## config.mk

```make
export PLATFORM = ihp-sg13g2
export DESIGN_NAME = uart_rx_flat
export DESIGN_NICKNAME = d
export VERILOG_FILES = /design/src/rtl/uart_pkg.sv /design/src/rtl/uart_rx_if.sv /design/src/rtl/uart_sync2.sv /design/src/rtl/uart_rx.sv /design/src/flat_wrapper.sv
export SDC_FILE = /design/constraint.sdc
export NUM_CORES = 1
export LEC_CHECK = 0
export ABC_CLOCK_PERIOD_IN_PS = 1640
export BUFFER_PORTS_ARGS = -buffer_cell sg13g2_buf_2
export CAP_MARGIN = 25
export CORE_MARGIN = 20
export CORE_UTILIZATION = 58
export DETAILED_ROUTE_END_ITERATION = 6
export GPL_TIMING_DRIVEN = 0
export PLACE_DENSITY = 0.81
export SLEW_MARGIN = 15
export SYNTH_ARGS = -nofsm -noshare
export SYNTH_HDL_FRONTEND = slang
export SYNTH_SLANG_ARGS = --single-unit
export TNS_END_PERCENT = 50
```

## constraint.sdc

```tcl
create_clock -name clk_50m -period 1.64 [get_ports clk_50m]
set_input_delay 0.164 -clock clk_50m [delete_from_list [all_inputs] [get_ports clk_50m]]
set_output_delay 0.164 -clock clk_50m [all_outputs]
set_load 0.005 [all_outputs]
```

## src/rtl/uart_pkg.sv

```systemverilog
`default_nettype none
// ============================================================================
//  Module      : uart_pkg
//  Description : Shared UART constants (bit timing, data width, receiver
//                state encoding) and a parity helper. The transmitter and
//                the clock generator take CLKS_PER_BIT from here as well.
//  Options     : UART_RX_PARITY_EN selects 8E1 framing in the receiver
//                (the PARITY state is always defined here).
//  Revision    : 1.0 - initial release
// ============================================================================
package uart_pkg;

    // 50 MHz / 115200 baud, truncated
    localparam int CLKS_PER_BIT = 434;
    localparam int HALF_BIT     = CLKS_PER_BIT / 2;
    localparam int DATA_BITS    = 8;
    localparam int CNT_W        = 9;

    typedef logic [2:0] state_t;

    // Receiver state encoding
    localparam logic [2:0] IDLE   = 3'd0;
    localparam logic [2:0] START  = 3'd1;
    localparam logic [2:0] DATA   = 3'd2;
    localparam logic [2:0] PARITY = 3'd3;
    localparam logic [2:0] STOP   = 3'd4;

    // Terminal counts of the bit-period counter
    localparam logic [CNT_W-1:0] c_CNT_BIT_LAST  = CNT_W'(CLKS_PER_BIT - 1);
    localparam logic [CNT_W-1:0] c_CNT_HALF_LAST = CNT_W'(HALF_BIT - 1);

    // Even-parity check: 1 when data plus parity bit hold an odd number of ones
    function automatic logic parity_bad(input logic [DATA_BITS-1:0] d,
                                        input logic p);
        return ^{d, p};
    endfunction

endpackage
`default_nettype wire

```

## src/rtl/uart_rx_if.sv

```systemverilog
`default_nettype none
// ============================================================================
//  Module      : uart_rx_if
//  Description : Host-side receive interface of the UART receiver.
//                master = receiver (drives data, valid and error pulses,
//                takes rx_ack); slave = host logic.
//  Signals     : rx_data[7:0], rx_valid, rx_ack, frame_err, overrun,
//                parity_err (only with UART_RX_PARITY_EN defined)
//  Revision    : 1.0 - initial release
// ============================================================================
interface uart_rx_if;
    import uart_pkg::*;

    logic [DATA_BITS-1:0] rx_data;
    logic                 rx_valid;
    logic                 rx_ack;
    logic                 frame_err;
    logic                 overrun;
`ifdef UART_RX_PARITY_EN
    logic                 parity_err;
`endif

    modport master (
        input  rx_ack,
        output rx_data,
        output rx_valid,
        output frame_err,
        output overrun
`ifdef UART_RX_PARITY_EN
        , output parity_err
`endif
    );

    modport slave (
        output rx_ack,
        input  rx_data,
        input  rx_valid,
        input  frame_err,
        input  overrun
`ifdef UART_RX_PARITY_EN
        , input parity_err
`endif
    );

endinterface
`default_nettype wire

```

## src/rtl/uart_sync2.sv

```systemverilog
`default_nettype none
// ============================================================================
//  Module      : uart_sync2
//  Description : Two-flop synchroniser for a single asynchronous input.
//                Both flops reset to RESET_VAL so an idle-high line reads
//                as idle straight out of reset.
//  Ports       : clk, rst (async, active high), i_d (async input),
//                o_q (synchronised output)
//  Revision    : 1.0 - initial release
// ============================================================================
module uart_sync2 #(
    parameter logic RESET_VAL = 1'b1
) (
    input  logic clk,
    input  logic rst,
    input  logic i_d,
    output logic o_q
);

    logic r_meta;
    logic r_sync;

    always_ff @(posedge clk or posedge rst) begin
        if (rst) begin
            r_meta <= RESET_VAL;
            r_sync <= RESET_VAL;
        end else begin
            r_meta <= i_d;
            r_sync <= r_meta;
        end
    end

    assign o_q = r_sync;

endmodule
`default_nettype wire

```

## src/rtl/uart_rx.sv

```systemverilog
`default_nettype none
// ============================================================================
//  Module      : uart_rx
//  Description : 8N1 UART receiver, 115200 baud on the 50 MHz clock. The line
//                is synchronised, a start edge is qualified at the start-bit
//                midpoint, and every further bit is sampled one bit period
//                later. Bytes go to the host with a valid/ack handshake.
//  Options     : UART_RX_PARITY_EN - 8E1 framing, adds parity_err pulse.
//  Ports       : clk_50m, rst (async, active high), rxd (async serial line),
//                rx_bus (uart_rx_if.master: rx_data, rx_valid, rx_ack,
//                frame_err, overrun[, parity_err])
//  Revision    : 1.0 - initial release
// ============================================================================
module uart_rx
    import uart_pkg::*;
(
    input  logic      clk_50m,
    input  logic      rst,
    input  logic      rxd,
    uart_rx_if.master rx_bus
);

    logic                 w_rxs;
    logic                 w_bit_end;
    logic                 r_rxs_d;
    state_t               r_state;
    logic [CNT_W-1:0]     r_cnt;
    logic [2:0]           r_idx;
    logic [DATA_BITS-1:0] r_sh;
    logic [DATA_BITS-1:0] r_data;
    logic                 r_valid;
    logic                 r_ferr;
    logic                 r_ovr;
`ifdef UART_RX_PARITY_EN
    logic                 r_par;
    logic                 r_perr;
`endif

    uart_sync2 #(
        .RESET_VAL (1'b1)
    ) u_sync (
        .clk (clk_50m),
        .rst (rst),
        .i_d (rxd),
        .o_q (w_rxs)
    );

    assign w_bit_end = (r_cnt == c_CNT_BIT_LAST);

    always_ff @(posedge clk_50m or posedge rst) begin
        if (rst) begin
            r_rxs_d <= 1'b1;
            r_state <= IDLE;
            r_cnt   <= '0;
            r_idx   <= '0;
            r_sh    <= '0;
            r_data  <= '0;
            r_valid <= 1'b0;
            r_ferr  <= 1'b0;
            r_ovr   <= 1'b0;
`ifdef UART_RX_PARITY_EN
            r_par   <= 1'b0;
            r_perr  <= 1'b0;
`endif
        end else begin
            r_rxs_d <= w_rxs;
            r_ferr  <= 1'b0;
            r_ovr   <= 1'b0;
`ifdef UART_RX_PARITY_EN
            r_perr  <= 1'b0;
`endif
            // Ack clears valid; a byte completing in the same cycle
            // overrides this below and keeps valid high.
            if (r_valid && rx_bus.rx_ack) begin
                r_valid <= 1'b0;
            end

            case (r_state)
                IDLE: begin
                    // Only a true high-to-low transition starts a frame, so a
                    // line stuck low (break, low at reset exit) never retriggers.
                    if (r_rxs_d && !w_rxs) begin
                        r_state <= START;
                        r_cnt   <= '0;
                    end
                end

                START: begin
                    if (r_cnt == c_CNT_HALF_LAST) begin
                        r_cnt <= '0;
                        if (!w_rxs) begin
                            r_state <= DATA;
                            r_idx   <= '0;
                        end else begin
                            r_state <= IDLE;
                        end
                    end else begin
                        r_cnt <= r_cnt + 1'b1;
                    end
                end

                DATA: begin
                    if (w_bit_end) begin
                        r_cnt <= '0;
                        r_sh  <= {w_rxs, r_sh[DATA_BITS-1:1]};
                        if (r_idx == 3'd7) begin
`ifdef UART_RX_PARITY_EN
                            r_state <= PARITY;
`else
                            r_state <= STOP;
`endif
                        end else begin
                            r_idx <= r_idx + 1'b1;
                        end
                    end else begin
                        r_cnt <= r_cnt + 1'b1;
                    end
                end

`ifdef UART_RX_PARITY_EN
                PARITY: begin
                    if (w_bit_end) begin
                        r_cnt   <= '0;
                        r_par   <= w_rxs;
                        r_state <= STOP;
                    end else begin
                        r_cnt <= r_cnt + 1'b1;
                    end
                end
`endif

                STOP: begin
                    if (w_bit_end) begin
                        r_cnt   <= '0;
                        r_state <= IDLE;
                        if (w_rxs) begin
                            r_data  <= r_sh;
                            r_valid <= 1'b1;
                            r_ovr   <= r_valid && !rx_bus.rx_ack;
`ifdef UART_RX_PARITY_EN
                            r_perr  <= parity_bad(r_sh, r_par);
`endif
                        end else begin
                            r_ferr <= 1'b1;
                        end
                    end else begin
                        r_cnt <= r_cnt + 1'b1;
                    end
                end

                default: begin
                    r_state <= IDLE;
                    r_cnt   <= '0;
                end
            endcase
        end
    end

    assign rx_bus.rx_data   = r_data;
    assign rx_bus.rx_valid  = r_valid;
    assign rx_bus.frame_err = r_ferr;
    assign rx_bus.overrun   = r_ovr;
`ifdef UART_RX_PARITY_EN
    assign rx_bus.parity_err = r_perr;
`endif

endmodule
`default_nettype wire

```

## src/flat_wrapper.sv

```systemverilog
// flat-port wrapper written by rule: the top's interface ports become plain ports
module uart_rx_flat import uart_pkg::*;
  (clk_50m, rst, rxd, rx_bus_rx_ack, rx_bus_rx_data, rx_bus_rx_valid, rx_bus_frame_err, rx_bus_overrun);
  uart_rx_if rx_bus_i ();
  input  logic clk_50m;
  input  logic rst;
  input  logic rxd;
  input wire logic [$bits(rx_bus_i.rx_ack)-1:0] rx_bus_rx_ack;
  output wire logic [$bits(rx_bus_i.rx_data)-1:0] rx_bus_rx_data;
  output wire logic [$bits(rx_bus_i.rx_valid)-1:0] rx_bus_rx_valid;
  output wire logic [$bits(rx_bus_i.frame_err)-1:0] rx_bus_frame_err;
  output wire logic [$bits(rx_bus_i.overrun)-1:0] rx_bus_overrun;
  assign rx_bus_i.rx_ack = rx_bus_rx_ack;
  assign rx_bus_rx_data = rx_bus_i.rx_data;
  assign rx_bus_rx_valid = rx_bus_i.rx_valid;
  assign rx_bus_frame_err = rx_bus_i.frame_err;
  assign rx_bus_overrun = rx_bus_i.overrun;
  uart_rx u_core (.clk_50m(clk_50m), .rst(rst), .rxd(rxd), .rx_bus(rx_bus_i));
endmodule
```

# == After elaboration in Yosys (flattened, before gate mapping) ==
# Index checks and enable logic that the tools add are counted.
# word_totals
mem_count,0
ram_bits,0
in_bits,4
latch_bits,0
register_bits,37
rom_bits,0
wordCells,64
output_inout_bits,11
# classes
div_mod_pow,0
reduce_logical,12
eq_ne,13
mux,26
bitwise,0
order_cmp,0
n_mul,0
shift,0
n_addsub,2
# op_table
operator,count
$mux W3,9
$mux W9,3
$pmux W9 S3,1
$pmux W3 S4,1
$mux W1,10
$ne A2 B1 Y1 const B,5
$reduce_and A5 Y1,2
$add A9 B1 Y9 const B,1
$eq A9 B8 Y1 const B,1
$eq A9 B9 Y1 const B,1
$eq A3 B3 Y1 const B,2
$pmux W3 S2,1
$ne A2 B2 Y1 const B,2
$add A3 B1 Y3 const B,1
$eq A3 B1 Y1 const B,1
$eq A3 B2 Y1 const B,1
$logic_and A1 B1 Y1,3
$logic_not A3 Y1,1
$reduce_and A3 Y1,1
$logic_not A1 Y1,2
$mux W2,1
$reduce_and A2 Y1,1
$reduce_bool A2 Y1,1
$reduce_or A2 Y1,1

# == Logic depth before layout (Yosys ltp) ==
# Gate-level depths: netlist of run 1.
# logic_depth
ltp_word,5
mapped_depth,7
ltp_nobuf,5

# == By module ==
# A second synthesis of run 1 with hierarchy kept.
# hier_totals
cells_unflattened,155
area_unflattened_um2,3175.1
# by_module_without_submodules
module,instances,seq_area_each_um2,area_per_inst_um2,cells_per_inst
uart_rx,1,1714.6,3055.4,150
uart_sync2,1,98.0,119.8,5

# == Worst setup path after synthesis of run 1 ==
# Ideal clock, no wire load.
# synth_path
path_kind,reg-to-reg
start,register u_core.r_cnt[3]
end,"register u_core.r_data[1], in the netlist u_core.rx_bus.rx_data[1]"
setup_time_ns,0.122
path_buffers,0
arrival_ns,1.173
t_required_ns,1.518
slack_ns,0.345
stages_incl_launch_ff,6
synth_period_minus_slack_ns,1.295
path_cell_list,dfrbpq_1 > nand2b_1 > nor4_2 > nand2_2 > nor3_2 > mux2_1
# synth_via
elab_chain_len,2
# synth_rtl
element,line,source
start: declaration,uart_rx.sv:27,logic [CNT_W-1:0] r_cnt;
start signal: assignment,uart_rx.sv:98,r_cnt <= r_cnt + 1'b1;
start signal: assignment,uart_rx.sv:116,r_cnt <= r_cnt + 1'b1;
start signal: assignment,uart_rx.sv:147,r_cnt <= r_cnt + 1'b1;
$eq A9 B9 Y1,uart_rx.sv:48,assign w_bit_end = (r_cnt == c_CNT_BIT_LAST);
$reduce_and A3 Y1 (no source line),--,
end signal: assignment,uart_rx.sv:137,r_data <= r_sh;
end: declaration,uart_rx.sv:30,logic [DATA_BITS-1:0] r_data;
# No other way between the ends.
# A chain may end at the register's enable or synchronous reset.

# == Worst setup path in the final report of run 1 ==
# layout_path
start,register u_core.r_cnt[0]
end,"register u_core.r_data[7], in the netlist u_core.rx_bus.rx_data[7]"
# Same word-level chain as after synthesis.

==> flow_metrics.env, run 1 <==
export IMPL_wl_per_cell_um=24.33
export IMPL_min_period_ns=1.433
export IMPL_ir_worst_vdd_v=0.002569
export IMPL_whs_path_depth=2
export IMPL_min_period_over_period_pct=87.40
export IMPL_drt_iter0_markers=63
export IMPL_maxCapViolations=0
export IMPL_crit_type="flop to flop"
export IMPL_nNetsFinal=202
export IMPL_synth_top_area_share_pct=58.53
export IMPL_antenna_found_initial=0
export IMPL_r2r_start="u_core.r_cnt[0]"
export IMPL_tap_cells=0
export IMPL_cts_root_buf="buf_4"
export IMPL_min_to="u_core.u_sync.r_meta"
export IMPL_final_max_slew_viol_count=0
export IMPL_grt_overflow_total=0
export IMPL_leakagePower_nw=113.9
export IMPL_clkTransAtPathRegs_ns=0.04
export IMPL_synth_distinct_cells=24
export IMPL_synth_top_cell_by_area="dfrbpq_1"
export IMPL_avgSynthCellArea_um2=19.36
export IMPL_finalHoldViolations=0
export IMPL_crit_arrival_ns=1.53
export IMPL_rrSetupSlack_ns=0.21
export IMPL_grtUsageTotal_pct=5.682
export IMPL_fin_tns_setup_ns=0
export IMPL_ys_warnings_count=1
export IMPL_ctsResizeCount=0
export IMPL_ys_ff_latch=37
export IMPL_cts_tree="done"
export IMPL_finalSetupViolations=0
export IMPL_status="completed"
export IMPL_required_ns=1.74
export IMPL_cts_htree_levels=3
export IMPL_final_cells=199
export IMPL_portBuffers=14
export IMPL_vias=1343
export IMPL_netlist_area_um2=3097
export IMPL_worstMarginPinSlew_ns=0.3796
export IMPL_ff2ff_path_depth=7
export IMPL_cts_sinks=37
export IMPL_dr_pass1_iters=4
export IMPL_syn2layout_area_growth_pct=11.95
export IMPL_holdWs_ns=0.05478
export IMPL_synth_seq_area_share_pct=58.53
export IMPL_ioPinCount=15
export IMPL_viasPerCell=6.749
export IMPL_grt_max_degree=9
export IMPL_place_gp_congestion=0.4825
export IMPL_synth_cells=160
export IMPL_core_um2=4932
export IMPL_grt_pass1_vias=1336
export IMPL_design_die_area_um2=12790
export IMPL_dpl_cell_count=184
export IMPL_grt_pass1_wl_um=7948
export IMPL_start_util_pct=62.80
export IMPL_drt_wl_total_um=4841
export IMPL_critPathCaptureType="flop"
export IMPL_fin_skew_ns=0.009693
export IMPL_min_from="rxd"
export IMPL_drv_fanout=0
export IMPL_clock_fmax_ghz=0.6977
export IMPL_clock_latency_ns=0.22
export IMPL_antenna_cells=0
export IMPL_synth_area_leaders="dfrbpq_1 (59%), mux2_1 (8.8%), xnor2_1 (3.7%)"
export IMPL_r2r_end="u_core.rx_bus.rx_data[7]"
export IMPL_drc_errors=0
export IMPL_die_h_um=113.1
export IMPL_worstPathMaxFanout=8
export IMPL_cts_buffers_inserted=9
export IMPL_die_w_um=113.1
export IMPL_syn_num_nets=164
export IMPL_slew_headroom_pct=84.86
export IMPL_cts_buffer_depth=2
export IMPL_rsz0062_at_grt="false"
export IMPL_drtAntennaViolNets=0
export IMPL_rows=18
export IMPL_power_density_nw_per_um2=585.3
export IMPL_layout_drive_gt1_share_pct=14.07
export IMPL_start_kind="flop"
export IMPL_hold_path_class="input port to flop"
export IMPL_synth_ff_type="dfrbpq_1"
export IMPL_dp_hpwl_um=3652
registers in the layout, indices dropped and copies added (netlist names):
register	count
u_core.u_sync.r_meta	1
u_core.rx_bus.frame_err	1
u_core.rx_bus.overrun	1
u_core.rx_bus.rx_valid	1
u_core.r_idx	3
u_core.u_sync.o_q	1
u_core.r_rxs_d	1
u_core.rx_bus.rx_data	8
u_core.r_cnt	9
u_core.r_sh	8
u_core.r_state	3
stage by stage:
| step | utilization [%] | area (um2) | total power [mW] | setup slack (ns) |
|---|---|---|---|---|
| 4_1_cts | 69.83 | 3444 | 2.034 | 0.04750 |
| 3_3_place_gp | 65.38 | 3224 | 1.604 | 0.09118 |
| 5_1_grt | 70.31 | 3467 | 2.102 | 0.08989 |
| 2_1_floorplan | - | 3097 | 1.566 | 0.3453 |
| 6_report | 70.31 | 3467 | 2.029 | 0.2067 |
| 3_5_place_dp | 66.85 | 3297 | 1.632 | 0.06024 |
power by group:
part | switching [mW] | internal (mW)
Sequential | 0.0762 | 1.34
Clock | 0.202 | 0.206
Combinational | 0.113 | 0.0914
cells in the mapped netlist (5+ instances only):
cell,count
nor3_1,5
nand2b_1,8
nor4_1,5
o21ai_1,10
dfrbpq_1,37
nand3_1,10
nand2_1,9
nor2_1,12
xnor2_1,8
inv_1,10
mux2_1,15
a21oi_1,8
cells in the final DEF, fill, tap and decap left out, drive strengths merged:
master / Yosys / final
a21oi: 8 / 8
mux2: 15 / 15
o21ai: 10 / 10
nand4: 3 / 3
buf: 3 / 39
nor2b: 1 / 1
nor4: 6 / 6
a221oi: 1 / 1
a22oi: 3 / 3
nand3: 10 / 10
nor2: 12 / 12
and2: 2 / 2
nand2: 11 / 11
xor2: 3 / 3
nor3: 6 / 6
and3: 1 / 1
dfrbpq: 37 / 37
nand2b: 8 / 8
or2: 2 / 2
xnor2: 8 / 8
inv: 10 / 13
worst max path at each step:
stage / from / to / slack [ns] / cells past startpoint
floorplan: u_core.r_cnt[3] / u_core.rx_bus.rx_data[1] / 0.35 / 5
global placement: u_core.r_cnt[3] / u_core.rx_bus.rx_data[7] / 0.09 / 5
detailed placement: u_core.r_cnt[0] / u_core.rx_bus.rx_data[7] / 0.06 / 6
CTS: u_core.r_cnt[0] / u_core.rx_bus.rx_data[7] / 0.05 / 6
global route: u_core.r_cnt[0] / u_core.rx_bus.rx_data[7] / 0.09 / 7
finish: u_core.r_cnt[0] / u_core.rx_bus.rx_data[7] / 0.21 / 7
per-layer routing:
layer	GRT usage (%)	wire length, um	share of wire [%]	vias to the layer above
Metal5	0	0	0	-
Metal4	0.07669	288	5.9	0
Metal3	8.678	2104	43	70
Metal2	14.76	2447	51	611
Metal1	-	-	-	662
area by class of cell:
class                      instances  area, um2
clock buffer                       9      130.6
fill                             208       1464
multi-input combinational        110       1208
inverter                          10      54.43
sequential                        37       1813
timing repair buffer              27      223.2
buffer                             3      21.77
clock inverter                     3      16.33
critical path, stage by stage, from the launching register on:
cell,delay [ns]
dfrbpq_1,0.27
nand2_1,0.11
nor4_2,0.12
buf_2,0.13
nand2_2,0.11
nor3_2,0.14
buf_1,0.23
mux2_1,0.21
timing repair:
item | in CTS | in global routing
endpoints found under the setup margin | 0 | 7
hold endpoints to repair | 0 | 0
hold buffers | 0 | 0
setup buffers | 0 | 3
logic make-up after synthesis:
kind of cell           after synthesis  synth area share, %
AND/OR/NAND/NOR                     62                18.28
XOR/XNOR                            11                5.155
flip-flops                          37                58.53
multiplexers                        15                8.788
AO/OA/AOI/OAI                       22                6.792
buffers and inverters               13                2.461
Note: power is estimated with default switching activity, not from simulation.
==> inputs of run 2 (changes only) <==
--- a/config.mk
+++ b/config.mk
@@ -5,10 +5,9 @@
 export SDC_FILE = /design/constraint.sdc
 export NUM_CORES = 1
 export LEC_CHECK = 0
-export ABC_CLOCK_PERIOD_IN_PS = 1640
+export ABC_CLOCK_PERIOD_IN_PS = 1350
 export BUFFER_PORTS_ARGS = -buffer_cell sg13g2_buf_2
 export CAP_MARGIN = 25
-export CORE_MARGIN = 20
 export CORE_UTILIZATION = 58
 export DETAILED_ROUTE_END_ITERATION = 6
 export GPL_TIMING_DRIVEN = 0
==> constraint.sdc (replaced) <==
create_clock -name clk_50m -period 1.35 [get_ports clk_50m]
set_input_delay 0.135 -clock clk_50m [delete_from_list [all_inputs] [get_ports clk_50m]]
set_output_delay 0.135 -clock clk_50m [all_outputs]
set_load 0.005 [all_outputs]
==> flow_metrics.env, run 2 (same netlist as run 1, synthesis figures left out) <==
export IMPL_place_gp_congestion=0.4622
export IMPL_start_kind="flop"
export IMPL_min_period_ns=1.270
export IMPL_finalSetupViolations=0
export IMPL_slew_headroom_pct=87.45
export IMPL_ioPinCount=15
export IMPL_grt_pass1_wl_um=8244
export IMPL_largest_register_ffs=9
export IMPL_clock_latency_ns=0.22
export IMPL_die_w_um=108.1
export IMPL_nFillCells=214
export IMPL_hold_buffers=0
export IMPL_tap_cells=0
export IMPL_cts_root_buf="buf_4"
export IMPL_cp_slowest_cell="dfrbpq_1"
export IMPL_drv_fanout=0
export IMPL_worstPathMaxFanout=8
export IMPL_rows=18
export IMPL_drtAntennaViolNets=0
export IMPL_antenna_cells=0
export IMPL_layout_drive_gt1_share_pct=16.92
export IMPL_viasPerCell=6.637
export IMPL_min_period_over_period_pct=94.08
export IMPL_final_max_slew_viol_count=0
export IMPL_ir_worst_vdd_v=0.004784
export IMPL_finalHoldViolations=0
export IMPL_r2r_end="u_core.rx_bus.rx_data[7]"
export IMPL_cp_cell_sequence="inv_1 -> nor4_2 -> nand2_2 -> nor3_2 -> buf_2 -> mux2_1"
export IMPL_worstMarginPinSlew_ns=0.3147
export IMPL_wl_per_cell_um=25.08
export IMPL_power_mw=2.474
export IMPL_leakagePower_nw=110.3
export IMPL_dr_pass1_iters=4
export IMPL_power_density_nw_per_um2=705.4
export IMPL_cp_slowest_stage_delay_ns=0.22
export IMPL_nNetsFinal=204
export IMPL_routed_top_layer="Metal4"
export IMPL_clkTransAtPathRegs_ns=0.04
export IMPL_syn2layout_area_growth_pct=13.24
export IMPL_clock_fmax_ghz=0.7874
export IMPL_holdWs_ns=0.02951
export IMPL_cts_htree_levels=3
export IMPL_vias=1334
export IMPL_final_util_pct=71.12
export IMPL_wl_metal3_um=2144
export IMPL_crit_arrival_ns=1.37
export IMPL_drt_iter0_markers=196
export IMPL_drt_wl_total_um=5042
export IMPL_crit_type="flop to flop"
export IMPL_cts_sinks=37
export IMPL_grt_overflow_total=0
export IMPL_required_ns=1.45
export IMPL_r2r_start="u_core.r_cnt[7]"
export IMPL_largest_register="u_core.r_cnt"
export IMPL_design_die_area_um2=11680
export IMPL_metal2Wirelength_um=2594
export IMPL_cp_top_family="simple AND/OR/NAND/NOR gates"
export IMPL_start_util_pct=62.80
export IMPL_critPathCaptureType="flop"
export IMPL_antenna_found_initial=0
export IMPL_cts_buffers_inserted=9
export IMPL_grtUsageTotal_pct=6.345
export IMPL_die_h_um=108.1
export IMPL_fin_skew_ns=0.005916
export IMPL_dp_hpwl_um=3565
export IMPL_rrSetupSlack_ns=0.08
export IMPL_portBuffers=14
export IMPL_grt_pass1_vias=1328
export IMPL_cp_buffers_inverters=2
export IMPL_min_to="u_core.u_sync.r_meta"
export IMPL_hold_path_class="input port to flop"
export IMPL_whs_path_depth=2
export IMPL_ff2ff_path_depth=6
export IMPL_core_um2=4932
export IMPL_cts_buffer_depth=2
export IMPL_drc_errors=0
export IMPL_grt_max_degree=9
export IMPL_min_from="rxd"
export IMPL_wl_metal4_um=302
export IMPL_crit_path_start="u_core.r_cnt[7]"
export IMPL_final_common_cell="dfrbpq_1"
export IMPL_status="completed"
export IMPL_cts_tree="done"
export IMPL_maxCapViolations=0
export IMPL_mostFrequentLayoutCells="dfrbpq_1 (36), buf_2 (18), mux2_1 (15), buf_1 (14), inv_1 (13)"
export IMPL_fin_tns_setup_ns=0
## run 2: changes by cell type in the layout (fill, tap and decap cells not counted)
| cell | change |
|---|---|
| nor4_1 | -1 |
| buf_1 | -1 |
| dfrbpq_1 | -1 |
| nor4_2 | +1 |
| nor3_2 | +1 |
| nor3_1 | -1 |
| buf_2 | +3 |
| dfrbpq_2 | +1 |
## run 2: layer usage
| layer | track usage, % | vias to the layer above |
|---|---|---|
| Metal5 | 0 | - |
| Metal4 | 0.3239 | 0 |
| Metal3 | 9.281 | 64 |
| Metal1 | - | 670 |
| Metal2 | 16.84 | 600 |
## run 2: worst max path at each step
stage	endpoint	cells past startpoint
2_1_floorplan	u_core.rx_bus.rx_data[1]	5
3_3_place_gp	u_core.rx_bus.rx_data[7]	5
3_5_place_dp	u_core.rx_bus.rx_data[2]	6
4_1_cts	u_core.r_sh[0]	8
5_1_grt	u_core.r_sh[6]	8
6_report	u_core.rx_bus.rx_data[7]	6
## run 2: repair_timing
item | in CTS | in global routing
gates resized for setup | 2 | 5
pin swaps | 1 | 2
setup buffers | 2 | 3
endpoints found under the setup margin | 15 | 19
hold endpoints to repair | 0 | 0
## run 2: through the flow
stage	area, um2	instances	setup WS, ns
6_report	3507	201	0.07994
2_1_floorplan	3097	160	0.05532
4_1_cts	3462	198	0.003552
3_5_place_dp	3297	184	-0.2481
3_3_place_gp	3224	174	-0.1951
5_1_grt	3507	201	-0.004934
## run 2: layout make-up
cell class	instances	area (um2)	area share (%)
sequential	37	1814	51.73
multi-input combinational	110	1227	34.97
timing repair buffer	29	243.1	6.932
clock buffer	9	130.6	3.725
inverter	10	54.43	1.552
buffer	3	21.77	0.6208
clock inverter	3	16.33	0.4656
## run 2: where the power goes
part,internal [mW],switching [mW]
combinational,0.115,0.134
sequential,1.63,0.0947
clock,0.251,0.247
==> inputs of run 3 (changes only) <==
--- a/config.mk
+++ b/config.mk
@@ -8,6 +8,7 @@
 export ABC_CLOCK_PERIOD_IN_PS = 1350
 export BUFFER_PORTS_ARGS = -buffer_cell sg13g2_buf_2
 export CAP_MARGIN = 25
+export CORE_MARGIN = 35
 export CORE_UTILIZATION = 58
 export DETAILED_ROUTE_END_ITERATION = 6
 export GPL_TIMING_DRIVEN = 0
==> flow_metrics.env, run 3 (same netlist as run 1, synthesis figures left out) <==
export IMPL_grt_pass1_wl_um=8028
export IMPL_drc_errors=0
export IMPL_drt_iter0_markers=55
export IMPL_maxCapViolations=0
export IMPL_wl_metal4_um=121
export IMPL_final_common_cell="dfrbpq_1"
export IMPL_power_density_nw_per_um2=702.8
export IMPL_clock_latency_ns=0.23
export IMPL_antenna_found_initial=0
export IMPL_ff2ff_path_depth=6
export IMPL_min_from="rx_bus_rx_ack"
export IMPL_grt_max_degree=9
export IMPL_r2r_start="u_core.r_state[2]"
export IMPL_antenna_cells=0
export IMPL_cts_sinks=37
export IMPL_layout_drive_gt1_share_pct=16.18
export IMPL_cts_htree_levels=3
export IMPL_start_kind="flop"
export IMPL_grt_pass1_vias=1313
export IMPL_drtAntennaViolNets=0
export IMPL_cts_buffers_inserted=9
export IMPL_rrSetupSlack_ns=0.08
export IMPL_cts_root_buf="buf_4"
export IMPL_viasPerCell=6.417
export IMPL_dr_pass1_iters=4
export IMPL_metal2Wirelength_um=2817
export IMPL_critPathCaptureType="flop"
export IMPL_syn2layout_area_growth_pct=13.88
export IMPL_finalHoldViolations=0
export IMPL_leakagePower_nw=110.8
export IMPL_r2r_end="u_core.r_cnt[4]"
export IMPL_clock_fmax_ghz=0.7855
export IMPL_crit_arrival_ns=1.36
export IMPL_final_max_slew_viol_count=0
export IMPL_largest_register="u_core.r_cnt"
export IMPL_regArea_um2=1814
export IMPL_ioPinCount=15
export IMPL_nFillCells=214
export IMPL_drv_fanout=0
export IMPL_die_h_um=143.1
export IMPL_cts_tree="done"
export IMPL_fin_skew_ns=0.006419
export IMPL_dpl_cell_count=184
export IMPL_drt_wl_total_um=5231
export IMPL_wl_metal3_um=2291
export IMPL_core_um2=4964
export IMPL_required_ns=1.44
export IMPL_cts_buffer_depth=2
export IMPL_slew_headroom_pct=85.38
export IMPL_whs_path_depth=3
export IMPL_dpl_cell_area_um2=3297
export IMPL_rsz0062_at_grt="false"
export IMPL_clkTransAtPathRegs_ns=0.04
export IMPL_ir_worst_vdd_v=0.003758
export IMPL_grt_overflow_total=0
export IMPL_min_period_over_period_pct=94.31
export IMPL_largest_register_ffs=9
export IMPL_worstPathMaxFanout=8
export IMPL_final_area_um2=3527
export IMPL_min_to="u_core.rx_bus.overrun"
export IMPL_start_util_pct=62.39
export IMPL_final_cells=204
export IMPL_nNetsFinal=207
export IMPL_hold_path_class="input port to flop"
export IMPL_status="completed"
export IMPL_wl_per_cell_um=25.64
export IMPL_dp_hpwl_um=3860
export IMPL_crit_type="flop to flop"
export IMPL_portBuffers=14
export IMPL_die_w_um=143.1
export IMPL_mostFrequentLayoutCells="dfrbpq_1 (36), buf_2 (18), buf_1 (16), mux2_1 (15), inv_1 (13)"
export IMPL_vias=1309
export IMPL_worstMarginPinSlew_ns=0.3667
export IMPL_design_die_area_um2=20470
export IMPL_place_gp_congestion=0.5068
export IMPL_power_mw=2.479
export IMPL_multi_input_area_um2=1216
export IMPL_finalSetupViolations=0
export IMPL_rows=18
export IMPL_min_period_ns=1.273
export IMPL_tap_cells=0
export IMPL_grtUsageTotal_pct=3.596
-- run 3: cell types whose count changed in the layout (fill, tap and decap cells not counted) --
cell           delta
buf_1             +2
dlygate4sd3_1     +1
nor4_1            +1
nor4_2            -1
-- run 3: timing repair --
| item | 4_1_cts | 5_1_grt |
|---|---|---|
| hold buffers | 0 | 1 |
| setup buffers | 1 | 6 |
| resized for setup | 3 | 3 |
| setup endpoints to repair | 15 | 14 |
| endpoints found under the hold margin | 0 | 1 |
| pin swaps | 1 | 1 |
-- run 3: worst max-delay path by stage --
stage,endpoint,startpoint,cells past startpoint,slack (ns)
after floorplan,u_core.rx_bus.rx_data[1],u_core.r_cnt[3],5,0.06
after global placement,u_core.rx_bus.rx_data[7],u_core.r_cnt[3],5,-0.20
after detailed placement,u_core.rx_bus.rx_data[5],u_core.r_cnt[0],6,-0.25
after CTS,u_core.rx_bus.rx_data[5],u_core.r_cnt[0],6,0.0004
after global routing,u_core.rx_bus.rx_data[5],u_core.r_cnt[0],6,0.01
final,u_core.r_cnt[4],u_core.r_state[2],6,0.08
-- run 3: final cells by class --
type,count,share of cell area (%)
plain buffers,3,0.6173
clock buffers,9,3.704
clock inverters,3,0.4630
inverters,10,1.543
multi-input cells,110,34.47
flip-flops and latches,37,51.44
repair buffers,32,7.767
-- run 3: layer usage --
layer	vias to the layer above	part of all wire, %	GRT usage (%)
Metal2	609	54	8.994
Metal5	-	0	0
Metal3	27	44	5.734
Metal4	0	2.3	0
Metal1	673	-	-
-- run 3: report_power, final --
group,switching (mW),internal (mW)
Clock,0.244,0.250
Combinational,0.138,0.117
Sequential,0.0972,1.63
Total,0.479,2.00
-- run 3: worst max-delay path: stages, from the launching register on --
cell and delay [ns]:
dfrbpq_1 0.19, buf_1 0.09, buf_1 0.16, nor4_1 0.35, nor3_1 0.12, xnor2_1 0.12
a21oi_1 0.10
-- run 3: through the flow --
step | hold WS (ns) | util, % | setup slack (ns) | setup TNS (ns)
final | 0.1227 | 71.05 | 0.07688 | 0
after global routing | 0.1302 | 71.05 | 0.01039 | 0
after CTS | 0.007179 | 69.63 | 0.0003838 | 0
after detailed placement | 0.1973 | 66.41 | -0.2498 | -2.053
after global placement | 0.1850 | 64.95 | -0.2044 | -1.703
after floorplan | 0.1836 | - | 0.05532 | 0
